File: src/rtl/aes_dec_pkg.sv
// aes_dec_pkg: state encoding, byte/column types and GF(2^8) helpers for AES decryption steps
package aes_dec_pkg;
  typedef logic [2:0] state_t;
  localparam state_t S_IDLE = 3'd0;
  localparam state_t S_RD0  = 3'd1;
  localparam state_t S_RD1  = 3'd2;
  localparam state_t S_RDW  = 3'd3;
  localparam state_t S_WR0  = 3'd4;
  localparam state_t S_WR1  = 3'd5;
  localparam state_t S_DONE = 3'd6;
  typedef logic [7:0] byte_t;
  typedef byte_t [3:0] col_t;
  function automatic byte_t xtime(input byte_t b);
    return {b[6:0], 1'b0} ^ (b[7] ? 8'h1b : 8'h00);
  endfunction
  // Constants 09/0b/0d/0e only need the x, x^2, x^3 multiples.
  function automatic byte_t gmul(input byte_t b, input logic [3:0] c);
    byte_t x2, x4, x8;
    x2 = xtime(b);
    x4 = xtime(x2);
    x8 = xtime(x4);
    return (c[0] ? b : 8'h00) ^ (c[1] ? x2 : 8'h00) ^ (c[2] ? x4 : 8'h00) ^ (c[3] ? x8 : 8'h00);
  endfunction
endpackage

File: src/rtl/inv_mixcolumn_addroundkey_if.sv
// inv_mixcolumn_addroundkey_if: ap_ctrl_hs handshake, round inputs and statemt dual-port RAM bus
interface inv_mixcolumn_addroundkey_if;
    logic         ap_start;
    logic         ap_done;
    logic         ap_idle;
    logic         ap_ready;
    logic [3:0]   n;
    logic [127:0] round_key;
    logic [4:0]   statemt_address0;
    logic [4:0]   statemt_address1;
    logic         statemt_ce0;
    logic         statemt_ce1;
    logic         statemt_we0;
    logic         statemt_we1;
    logic [31:0]  statemt_d0;
    logic [31:0]  statemt_d1;
    logic [31:0]  statemt_q0;
    logic [31:0]  statemt_q1;
    modport slave (
        input  ap_start, n, round_key, statemt_q0, statemt_q1,
        output ap_done, ap_idle, ap_ready,
        output statemt_address0, statemt_address1, statemt_ce0, statemt_ce1,
        output statemt_we0, statemt_we1, statemt_d0, statemt_d1
    );
    modport master (
        output ap_start, n, round_key, statemt_q0, statemt_q1,
        input  ap_done, ap_idle, ap_ready,
        input  statemt_address0, statemt_address1, statemt_ce0, statemt_ce1,
        input  statemt_we0, statemt_we1, statemt_d0, statemt_d1
    );
endinterface

File: src/rtl/inv_mixcol_column.sv
// inv_mixcol_column: combinational InvMixColumns of one 4-byte column
module inv_mixcol_column
    import aes_dec_pkg::*;
(
    input  col_t a,
    output col_t o
);
    for (genvar i = 0; i < 4; i++) begin : g_row
        assign o[i] = gmul(a[i], 4'he) ^ gmul(a[(i + 1) % 4], 4'hb)
                    ^ gmul(a[(i + 2) % 4], 4'hd) ^ gmul(a[(i + 3) % 4], 4'h9);
    end
endmodule

File: src/rtl/inv_mixcolumn_addroundkey.sv
// inv_mixcolumn_addroundkey: in-place AddRoundKey + InvMixColumns over the 16-byte statemt RAM.
// INV_MIXCOL_LAST_ROUND_EN: when defined, captured n==0 bypasses InvMixColumns.
module inv_mixcolumn_addroundkey
    import aes_dec_pkg::*;
(
    input logic ap_clk,
    input logic ap_rst_n,
    inv_mixcolumn_addroundkey_if.slave bus
);
    state_t       state;
    logic [1:0]   col;
    logic [127:0] key_r;
    col_t         a, mix, o;
    logic         lo, hi, acc, wr;
    logic [4:0]   base;
    logic         unused_bits;
    always_ff @(posedge ap_clk or negedge ap_rst_n) begin
        if (!ap_rst_n) begin
            state <= S_IDLE;
            col   <= '0;
            key_r <= '0;
            a     <= '0;
        end else begin
            case (state)
                S_IDLE: if (bus.ap_start) begin
                    state <= S_RD0;
                    col   <= '0;
                    key_r <= bus.round_key;
                end
                S_RD0: state <= S_RD1;
                S_RD1: begin
                    a[0]  <= bus.statemt_q0[7:0] ^ key_r[127:120];
                    a[1]  <= bus.statemt_q1[7:0] ^ key_r[119:112];
                    state <= S_RDW;
                end
                S_RDW: begin
                    a[2]  <= bus.statemt_q0[7:0] ^ key_r[111:104];
                    a[3]  <= bus.statemt_q1[7:0] ^ key_r[103:96];
                    state <= S_WR0;
                end
                S_WR0: state <= S_WR1;
                // Rotating the key keeps the current column's key bytes on top.
                S_WR1: begin
                    key_r <= {key_r[95:0], key_r[127:96]};
                    col   <= col + 2'd1;
                    state <= (col == 2'd3) ? S_DONE : S_RD0;
                end
                default: state <= S_IDLE;
            endcase
        end
    end
    inv_mixcol_column u_mix (.a(a), .o(mix));
`ifdef INV_MIXCOL_LAST_ROUND_EN
    logic [3:0] n_r;
    always_ff @(posedge ap_clk or negedge ap_rst_n) begin
        if (!ap_rst_n) n_r <= '0;
        else if (state == S_IDLE && bus.ap_start) n_r <= bus.n;
    end
    assign o = (n_r == 4'd0) ? a : mix;
`else
    assign o = mix;
`endif
    assign unused_bits = ^{bus.n, bus.statemt_q0[31:8], bus.statemt_q1[31:8]};
    always_comb begin
        lo   = (state == S_RD0) || (state == S_WR0);
        hi   = (state == S_RD1) || (state == S_WR1);
        acc  = lo || hi;
        wr   = (state == S_WR0) || (state == S_WR1);
        base = {1'b0, col, 2'b00};
        bus.statemt_address0 = acc ? (base | (hi ? 5'd2 : 5'd0)) : 5'd0;
        bus.statemt_address1 = acc ? (base | (hi ? 5'd3 : 5'd1)) : 5'd0;
        bus.statemt_ce0 = acc;
        bus.statemt_ce1 = acc;
        bus.statemt_we0 = wr;
        bus.statemt_we1 = wr;
        bus.statemt_d0 = (state == S_WR0) ? {24'h0, o[0]} : (state == S_WR1) ? {24'h0, o[2]} : 32'h0;
        bus.statemt_d1 = (state == S_WR0) ? {24'h0, o[1]} : (state == S_WR1) ? {24'h0, o[3]} : 32'h0;
        bus.ap_idle  = (state == S_IDLE);
        bus.ap_done  = (state == S_DONE);
        bus.ap_ready = (state == S_DONE);
    end
endmodule

File: src/flat_wrapper.sv
// flat-port wrapper written by rule: the top's interface ports become plain ports
module inv_mixcolumn_addroundkey_flat import aes_dec_pkg::*;
  (ap_clk, ap_rst_n, bus_ap_start, bus_n, bus_round_key, bus_statemt_q0, bus_statemt_q1, bus_ap_done, bus_ap_idle, bus_ap_ready, bus_statemt_address0, bus_statemt_address1, bus_statemt_ce0, bus_statemt_ce1, bus_statemt_we0, bus_statemt_we1, bus_statemt_d0, bus_statemt_d1);
  inv_mixcolumn_addroundkey_if bus_i ();
  input logic ap_clk;
  input logic ap_rst_n;
  input wire logic [$bits(bus_i.ap_start)-1:0] bus_ap_start;
  input wire logic [$bits(bus_i.n)-1:0] bus_n;
  input wire logic [$bits(bus_i.round_key)-1:0] bus_round_key;
  input wire logic [$bits(bus_i.statemt_q0)-1:0] bus_statemt_q0;
  input wire logic [$bits(bus_i.statemt_q1)-1:0] bus_statemt_q1;
  output wire logic [$bits(bus_i.ap_done)-1:0] bus_ap_done;
  output wire logic [$bits(bus_i.ap_idle)-1:0] bus_ap_idle;
  output wire logic [$bits(bus_i.ap_ready)-1:0] bus_ap_ready;
  output wire logic [$bits(bus_i.statemt_address0)-1:0] bus_statemt_address0;
  output wire logic [$bits(bus_i.statemt_address1)-1:0] bus_statemt_address1;
  output wire logic [$bits(bus_i.statemt_ce0)-1:0] bus_statemt_ce0;
  output wire logic [$bits(bus_i.statemt_ce1)-1:0] bus_statemt_ce1;
  output wire logic [$bits(bus_i.statemt_we0)-1:0] bus_statemt_we0;
  output wire logic [$bits(bus_i.statemt_we1)-1:0] bus_statemt_we1;
  output wire logic [$bits(bus_i.statemt_d0)-1:0] bus_statemt_d0;
  output wire logic [$bits(bus_i.statemt_d1)-1:0] bus_statemt_d1;
  assign bus_i.ap_start = bus_ap_start;
  assign bus_i.n = bus_n;
  assign bus_i.round_key = bus_round_key;
  assign bus_i.statemt_q0 = bus_statemt_q0;
  assign bus_i.statemt_q1 = bus_statemt_q1;
  assign bus_ap_done = bus_i.ap_done;
  assign bus_ap_idle = bus_i.ap_idle;
  assign bus_ap_ready = bus_i.ap_ready;
  assign bus_statemt_address0 = bus_i.statemt_address0;
  assign bus_statemt_address1 = bus_i.statemt_address1;
  assign bus_statemt_ce0 = bus_i.statemt_ce0;
  assign bus_statemt_ce1 = bus_i.statemt_ce1;
  assign bus_statemt_we0 = bus_i.statemt_we0;
  assign bus_statemt_we1 = bus_i.statemt_we1;
  assign bus_statemt_d0 = bus_i.statemt_d0;
  assign bus_statemt_d1 = bus_i.statemt_d1;
  inv_mixcolumn_addroundkey u_core (.ap_clk(ap_clk), .ap_rst_n(ap_rst_n), .bus(bus_i));
endmodule
File: config.mk
export PLATFORM = ihp-sg13g2
export DESIGN_NAME = inv_mixcolumn_addroundkey_flat
export DESIGN_NICKNAME = d
export VERILOG_FILES = /design/src/rtl/aes_dec_pkg.sv /design/src/rtl/inv_mixcolumn_addroundkey_if.sv /design/src/rtl/inv_mixcol_column.sv /design/src/rtl/inv_mixcolumn_addroundkey.sv /design/src/flat_wrapper.sv
export SDC_FILE = /design/constraint.sdc
export NUM_CORES = 1
export LEC_CHECK = 0
export BUFFER_PORTS_ARGS = -buffer_cell sg13g2_buf_2
export CAP_MARGIN = 30
export CORE_ASPECT_RATIO = 0.6
export CORE_MARGIN = 30
export CORE_UTILIZATION = 55
export CTS_BUF_LIST = sg13g2_buf_16
export CTS_CLUSTER_DIAMETER = 100
export DETAILED_ROUTE_END_ITERATION = 8
export PLACE_DENSITY = 0.83
export SYNTH_ARGS = -nofsm -noshare
export SYNTH_HDL_FRONTEND = slang
export SYNTH_SLANG_ARGS = --single-unit
File: constraint.sdc
create_clock -name ap_clk -period 1.6 [get_ports ap_clk]
set_input_delay 0.08 -clock ap_clk [delete_from_list [all_inputs] [get_ports ap_clk]]
set_output_delay 0.08 -clock ap_clk [all_outputs]
set_load 0.02 [all_outputs]
==> summary.txt, run 1 <==
CTS
  – Clock tree sinks: 165
  – Clock Path Buffers: 3
  – CTS tree: built
  – Worst-path clk slew: 20 ps
  – CTS Buf Count: 49
  – CTS Root Cell: buf_16
  – Clock latency on the worst-skew pair: 290 ps
  – Htree depth: 5

Final layout
  – Share of cells above drive strength 1: 18.39%
  – Inserted Diodes: 0
  – Nets: 1,800
  – Post-route cell area: 0.02400 mm2
  – Synthesis-to-finish area growth: 32.17%
  – Final core occ: 73.24%

GRT
  – First-pass GRT wire length: 70,410 um
  – Largest net degree at the start of global routing: 17
  – GRT Util Overall: 10.48%
  – GR Overflow Total: 0
  – Initial antenna violation count: 0
  – Vias in the first global route: 9,476

Synth
  – Avg Cell Area, Syn: 15.13 um2
  – Top_reg_cell synth: dfrbpq_1
  – Commonest cells post-synth: a21oi_1, xnor2_1, dfrbpq_1
  – Mapped Cells: 1,200
  – Most frequent cell after synthesis: a21oi_1
  – Share of the synthesized area in the top cell type: 44.52%
  – Syn Std Cell Area: 0.01815 mm2
  – Register area share after synthesis: 44.52%
  – Synth cell types: 27
  – Number of synthesized register bits: 165
  – Synth area leaders: dfrbpq_1, xnor2_1, a21oi_1, and2_1, nor2_1
  – Synth area leader: dfrbpq_1
  – Yosys warning count: 1

Detailed routing
  – Metal3 routed WL: 22,190 um
  – WL final: 49,910 um
  – DRT Pass-1 Iters: 4
  – 1st-iter DRT viols: 611
  – Wl on Metal2: 25,220 um
  – Final ANT Viol Nets: 0
  – DRC: 0
  – Vias per inst: 5.891
  – Avg WL per Cell: 31.12 um
  – Routed wl Metal4: 2378 um
  – Vias post-DR: 9,449

Timing
  – Crit path time final: 1745 ps
  – RSZ-0062 raised after global routing: yes
  – Final Worst Setup Slack: -145.3 ps
  – Number of setup violations in the final report: 13
  – Max-fanout violation count: 1
  – Slew Limit Fails: 0
  – Final hold vios: 0
  – Fmax: 0.5730 GHz
  – Slew headroom: 89.32%
  – Worst slew pin tran: 267.7 ps
  – Period utilisation layout: 109.1%
  – Clock skew: 11.62 ps

Placement
  – Detail Placement HPWL: 37,520 um
  – PortBufs: 176
  – Placer Congestion: 0.5969
  – Placed inst area: 0.02040 mm2

Floorplanning
  – Die H: 200.7 um
  – Die ar.: 0.05913 mm2
  – N_taps: 0
  – Num rows: 37
  – Die width: 294.6 um
  – Core footprint: 0.03276 mm2
  – Starting Density: 55.42%
  – IO Pins: 280

Worst setup path
  – Crit path launch type: register
  – Sequence of cells on the critical path: buf_2 -> xnor2_1 -> buf_2 -> xnor2_1 -> xnor2_1 -> xor2_1 -> xnor2_1 -> mux2_1 -> nor2_1 -> buf_2
  – R2R cell count: 8
  – Kind of critical path: reg -> out
  – CP most frequent cell: xnor2_1
  – Crit path launch: u_core.a[5]
  – Worst path max stage delay: 220 ps
  – Worst Setup EP: bus_statemt_d1[5]
  – CP endpoint kind: output port
  – CP max FO: 5
  – Reg-to-Reg End: u_core.key_r[53]
  – Slowest-stage cell, CP: dfrbpq_2
  – WP data arrival: 1670 ps
  – Worst Path Required: 1520 ps
  – Worst r2r src: u_core.state[1]
  – Worst R2R Setup Slack: 120 ps

Min path
  – Worst hold path type: in -> reg

Status
  – Failing checks: fanout limit, setup timing
  – Outcome: finished, violations left

Run
  – Max Cap Viol: 0
## cell families (layout without fill, tap and decap cells)
logic type                Yosys count  in the layout  synth area share, %
and+or+nand+nor                   349            349                15.56
AOI/OAI and AO/OA                 311            311                15.59
xor gates and xnor gates          211            211                16.87
DFF                               165            165                44.52
buffers and inverters             158            512                6.906
muxes                               5              5               0.5097
other                               1             51              0.03998
## layout make-up
| class | count | area, um2 |
|---|---|---|
| clock buffers | 49 | 2223 |
| clock inverters | 5 | 27.22 |
| fillers | 1348 | 8765 |
| inverters | 2 | 12.70 |
| multi-input cells | 876 | 8834 |
| flip-flops and latches | 165 | 8109 |
| tie cells | 51 | 370.1 |
| repair buffers | 456 | 4420 |
## worst min-delay path by stage
stage | endpoint | depth (start not counted) | start
after floorplan | u_core.a[0] | 0 | ap_rst_n
after global placement | u_core.state[0] | 3 | bus_ap_start
after detailed placement | u_core.key_r[82] | 3 | bus_round_key[82]
after CTS | u_core.key_r[56] | 3 | bus_round_key[56]
after global routing | u_core.key_r[56] | 3 | bus_round_key[56]
final | u_core.key_r[86] | 3 | bus_round_key[86]
## timing repair
item	CTS	global route
endpoints found under the hold margin	50	0
resized for setup	21	34
hold buffers	50	0
endpoints found under the setup margin	25	36
pin swaps	48	27
setup buffers	37	10
## flip-flops by register name (all words and copies together) (netlist names)
register,count
u_core.state,3
u_core.col,2
u_core.a,32
u_core.key_r,128
## per-layer routing
layer	part of all wire, %	GRT usage (%)
Metal2	51	25.15
Metal3	44	17.31
Metal4	4.8	0.3323
Metal5	0.25	0
## cell usage in the layout (no fill, tap or decap), types with 7 or more instances in the layout
master	count
buf_4	7
and2_1	135
a21oi_1	263
buf_2	205
xnor2_1	187
tielo	51
nand2_1	48
dlygate4sd3_1	50
nor2_1	150
o21ai_1	43
xor2_1	24
dfrbpq_1	151
dfrbpq_2	14
buf_1	181
buf_16	50
buf_8	12
## through the flow
| stage | std cells | setup TNS, ps | hold WS (ps) | worst slack [ps] |
|---|---|---|---|---|
| 2_1_floorplan | 1250 | 0 | 177.0 | 61.62 |
| 6_report | 1604 | -1063 | 13.15 | -145.3 |
| 4_1_cts | 1598 | -763.8 | 0.2362 | -108.8 |
| 5_1_grt | 1604 | -2688 | 1.614 | -253.7 |
| 3_5_place_dp | 1461 | -356.0 | 290.7 | -74.40 |
| 3_3_place_gp | 1459 | 0 | 285.3 | 122.7 |
## worst max-delay path, delay by kind of cell, from the launching register on
kind,cells,cell delay [ps]
xor gates and xnor gates,5,590
buffers and inverters,3,370
DFF,1,220
muxes,1,120
and+or+nand+nor,1,90
Power of run 1 is not shown: default switching activity piles up to over one toggle a cycle in this logic, so the estimate is an artifact.
==> run 2: changes to the inputs <==
==> constraint.sdc (replaced) <==
create_clock -name ap_clk -period 1.6 [get_ports ap_clk]
set_input_delay 0.24 -clock ap_clk [delete_from_list [all_inputs] [get_ports ap_clk]]
set_output_delay 0.24 -clock ap_clk [all_outputs]
set_load 0.02 [all_outputs]
==> summary.txt, run 2 (synthesis gave the netlist of run 1 again) <==
Worst setup path
  – Kind of critical path: reg -> out
  – Crit path launch type: register
  – WP data arrival: 1720 ps
  – Worst r2r src: u_core.state[2]
  – Crit path launch: u_core.a[5]
  – Worst path max stage delay: 220 ps
  – CP endpoint kind: output port
  – Worst R2R Setup Slack: 230 ps
  – CP max FO: 4
  – CP most frequent cell: xnor2_1
  – Slowest-stage cell, CP: dfrbpq_2
  – R2R cell count: 9
  – Reg-to-Reg End: u_core.key_r[14]
  – Worst Path Required: 1360 ps
  – Sequence of cells on the critical path: buf_2 -> xnor2_1 -> xnor2_1 -> xnor2_1 -> xnor2_1 -> xnor2_1 -> xnor2_1 -> nor2_1 -> buf_2

Final layout
  – Inserted Diodes: 0
  – Leading cell type in the layout, fill and taps excluded: a21oi_1
  – Commonest non-fill, non-tap cells in the layout: a21oi_1, buf_2, xnor2_1
  – Synthesis-to-finish area growth: 29.58%
  – Nets: 1,769
  – Share of cells above drive strength 1: 21.03%
  – Final core occ: 71.81%
  – Top Registers: u_core.key_r (128), u_core.a (32), u_core.state (3)
  – Max reg flops: 128
  – Post-route cell area: 0.02353 mm2
  – Filler cells: 1,425
  – Register with the most flip-flops: u_core.key_r

Detailed routing
  – Avg WL per Cell: 31.75 um
  – Vias post-DR: 9,295
  – Final ANT Viol Nets: 0
  – DRC: 0
  – Vias per inst: 5.905
  – Routed wl Metal4: 2637 um
  – DRT Pass-1 Iters: 5
  – Metal3 routed WL: 22,200 um
  – Wl on Metal2: 25,070 um
  – WL final: 49,980 um
  – 1st-iter DRT viols: 651

GRT
  – Vias in the first global route: 9,492
  – Initial antenna violation count: 0
  – GR Overflow Total: 0
  – Largest net degree at the start of global routing: 17
  – First-pass GRT wire length: 70,200 um
  – GRT Util Overall: 10.49%

Floorplanning
  – Die ar.: 0.05913 mm2
  – Die width: 294.6 um
  – Core footprint: 0.03276 mm2
  – IO Pins: 280
  – N_taps: 0
  – Starting Density: 55.42%
  – Num rows: 37
  – Die H: 200.7 um

Placement
  – Placer Congestion: 0.5883
  – Detail Placement HPWL: 38,190 um
  – Placed inst area: 0.02064 mm2
  – PortBufs: 176

Timing
  – Clock skew: 10.09 ps
  – Final Worst Setup Slack: -356.5 ps
  – Crit path time final: 1956 ps
  – Final hold vios: 0
  – Period utilisation layout: 122.3%
  – Fmax: 0.5111 GHz
  – Slew Limit Fails: 0
  – Final hold slack: 162.5 ps
  – Max-fanout violation count: 1
  – Number of setup violations in the final report: 16
  – Worst slew pin tran: 422.3 ps
  – Setup tns final: -3507 ps
  – Slew headroom: 83.16%
  – RSZ-0062 raised after global routing: yes

CTS
  – CTS tree: built
  – Cts hold-fix bufs: 0
  – CTS Buf Count: 49
  – Htree depth: 5
  – CTS Root Cell: buf_16
  – Clock Path Buffers: 3
  – Worst-path clk slew: 20 ps
  – Clock latency on the worst-skew pair: 290 ps
  – Clock tree sinks: 165

Min path
  – Worst hold path type: in -> reg
  – Hold Path End: u_core.state[0]
  – Hold wc startpoint: bus_ap_start
  – Min-Delay Path Depth: 3

Run
  – Max Cap Viol: 0

Status
  – Failing checks: fanout limit, setup timing
  – Outcome: finished, violations left
run 2: cell count changes in the layout (fill, tap and decap cells not counted), moves of 3 or more:
cell,delta
buf_1,-5
buf_2,+15
buf_8,+12
dfrbpq_1,-7
dfrbpq_2,+7
dlygate4sd3_1,-50
nor2_1,-3
nor2_2,+3
run 2: worst max-delay path by stage:
stage,end,cells after the start,slack [ps]
after floorplan,bus_statemt_d0[4],8,-50
after global placement,bus_statemt_d1[6],8,-30
after detailed placement,bus_statemt_d0[6],8,-80
after CTS,bus_statemt_d0[4],8,-300
after global routing,bus_statemt_d1[3],9,-410
final,bus_statemt_d1[3],9,-360
run 2: timing repair:
| action | in CTS | in global routing |
|---|---|---|
| pin swaps | 60 | 38 |
| endpoints found under the setup margin | 18 | 18 |
| setup buffers | 26 | 15 |
| resized for setup | 46 | 32 |
run 2: critical path, delay by kind of cell (launching register included):
| family | cells | cell delay, ps |
|---|---|---|
| buffers and inverters | 2 | 240 |
| AND/OR/NAND/NOR | 1 | 110 |
| flip-flops | 1 | 220 |
| XOR/XNOR | 6 | 860 |
run 2: layout make-up:
cell class / count / area, um2 / area share, %
inverter: 2 / 10.89 / 0.04627
tie: 51 / 370.1 / 1.573
sequential: 165 / 8121 / 34.52
multi-input combinational: 876 / 8856 / 37.64
clock inverter: 6 / 32.66 / 0.1388
clock buffer: 49 / 2223 / 9.448
timing repair buffer: 425 / 3912 / 16.63
run 2: layer usage:
layer	share of wire, %	track usage [%]
Metal4	5.3	0.3545
Metal5	0.13	0
Metal2	50	25.08
Metal3	44	17.38
run 2: stage by stage:
stage,std cells,worst slack [ps]
3_5_place_dp,1484,-76.87
5_1_grt,1574,-411.1
4_1_cts,1562,-303.6
2_1_floorplan,1250,-53.06
6_report,1574,-356.5
3_3_place_gp,1483,-34.90
Power of run 2 is left out for the same reason.
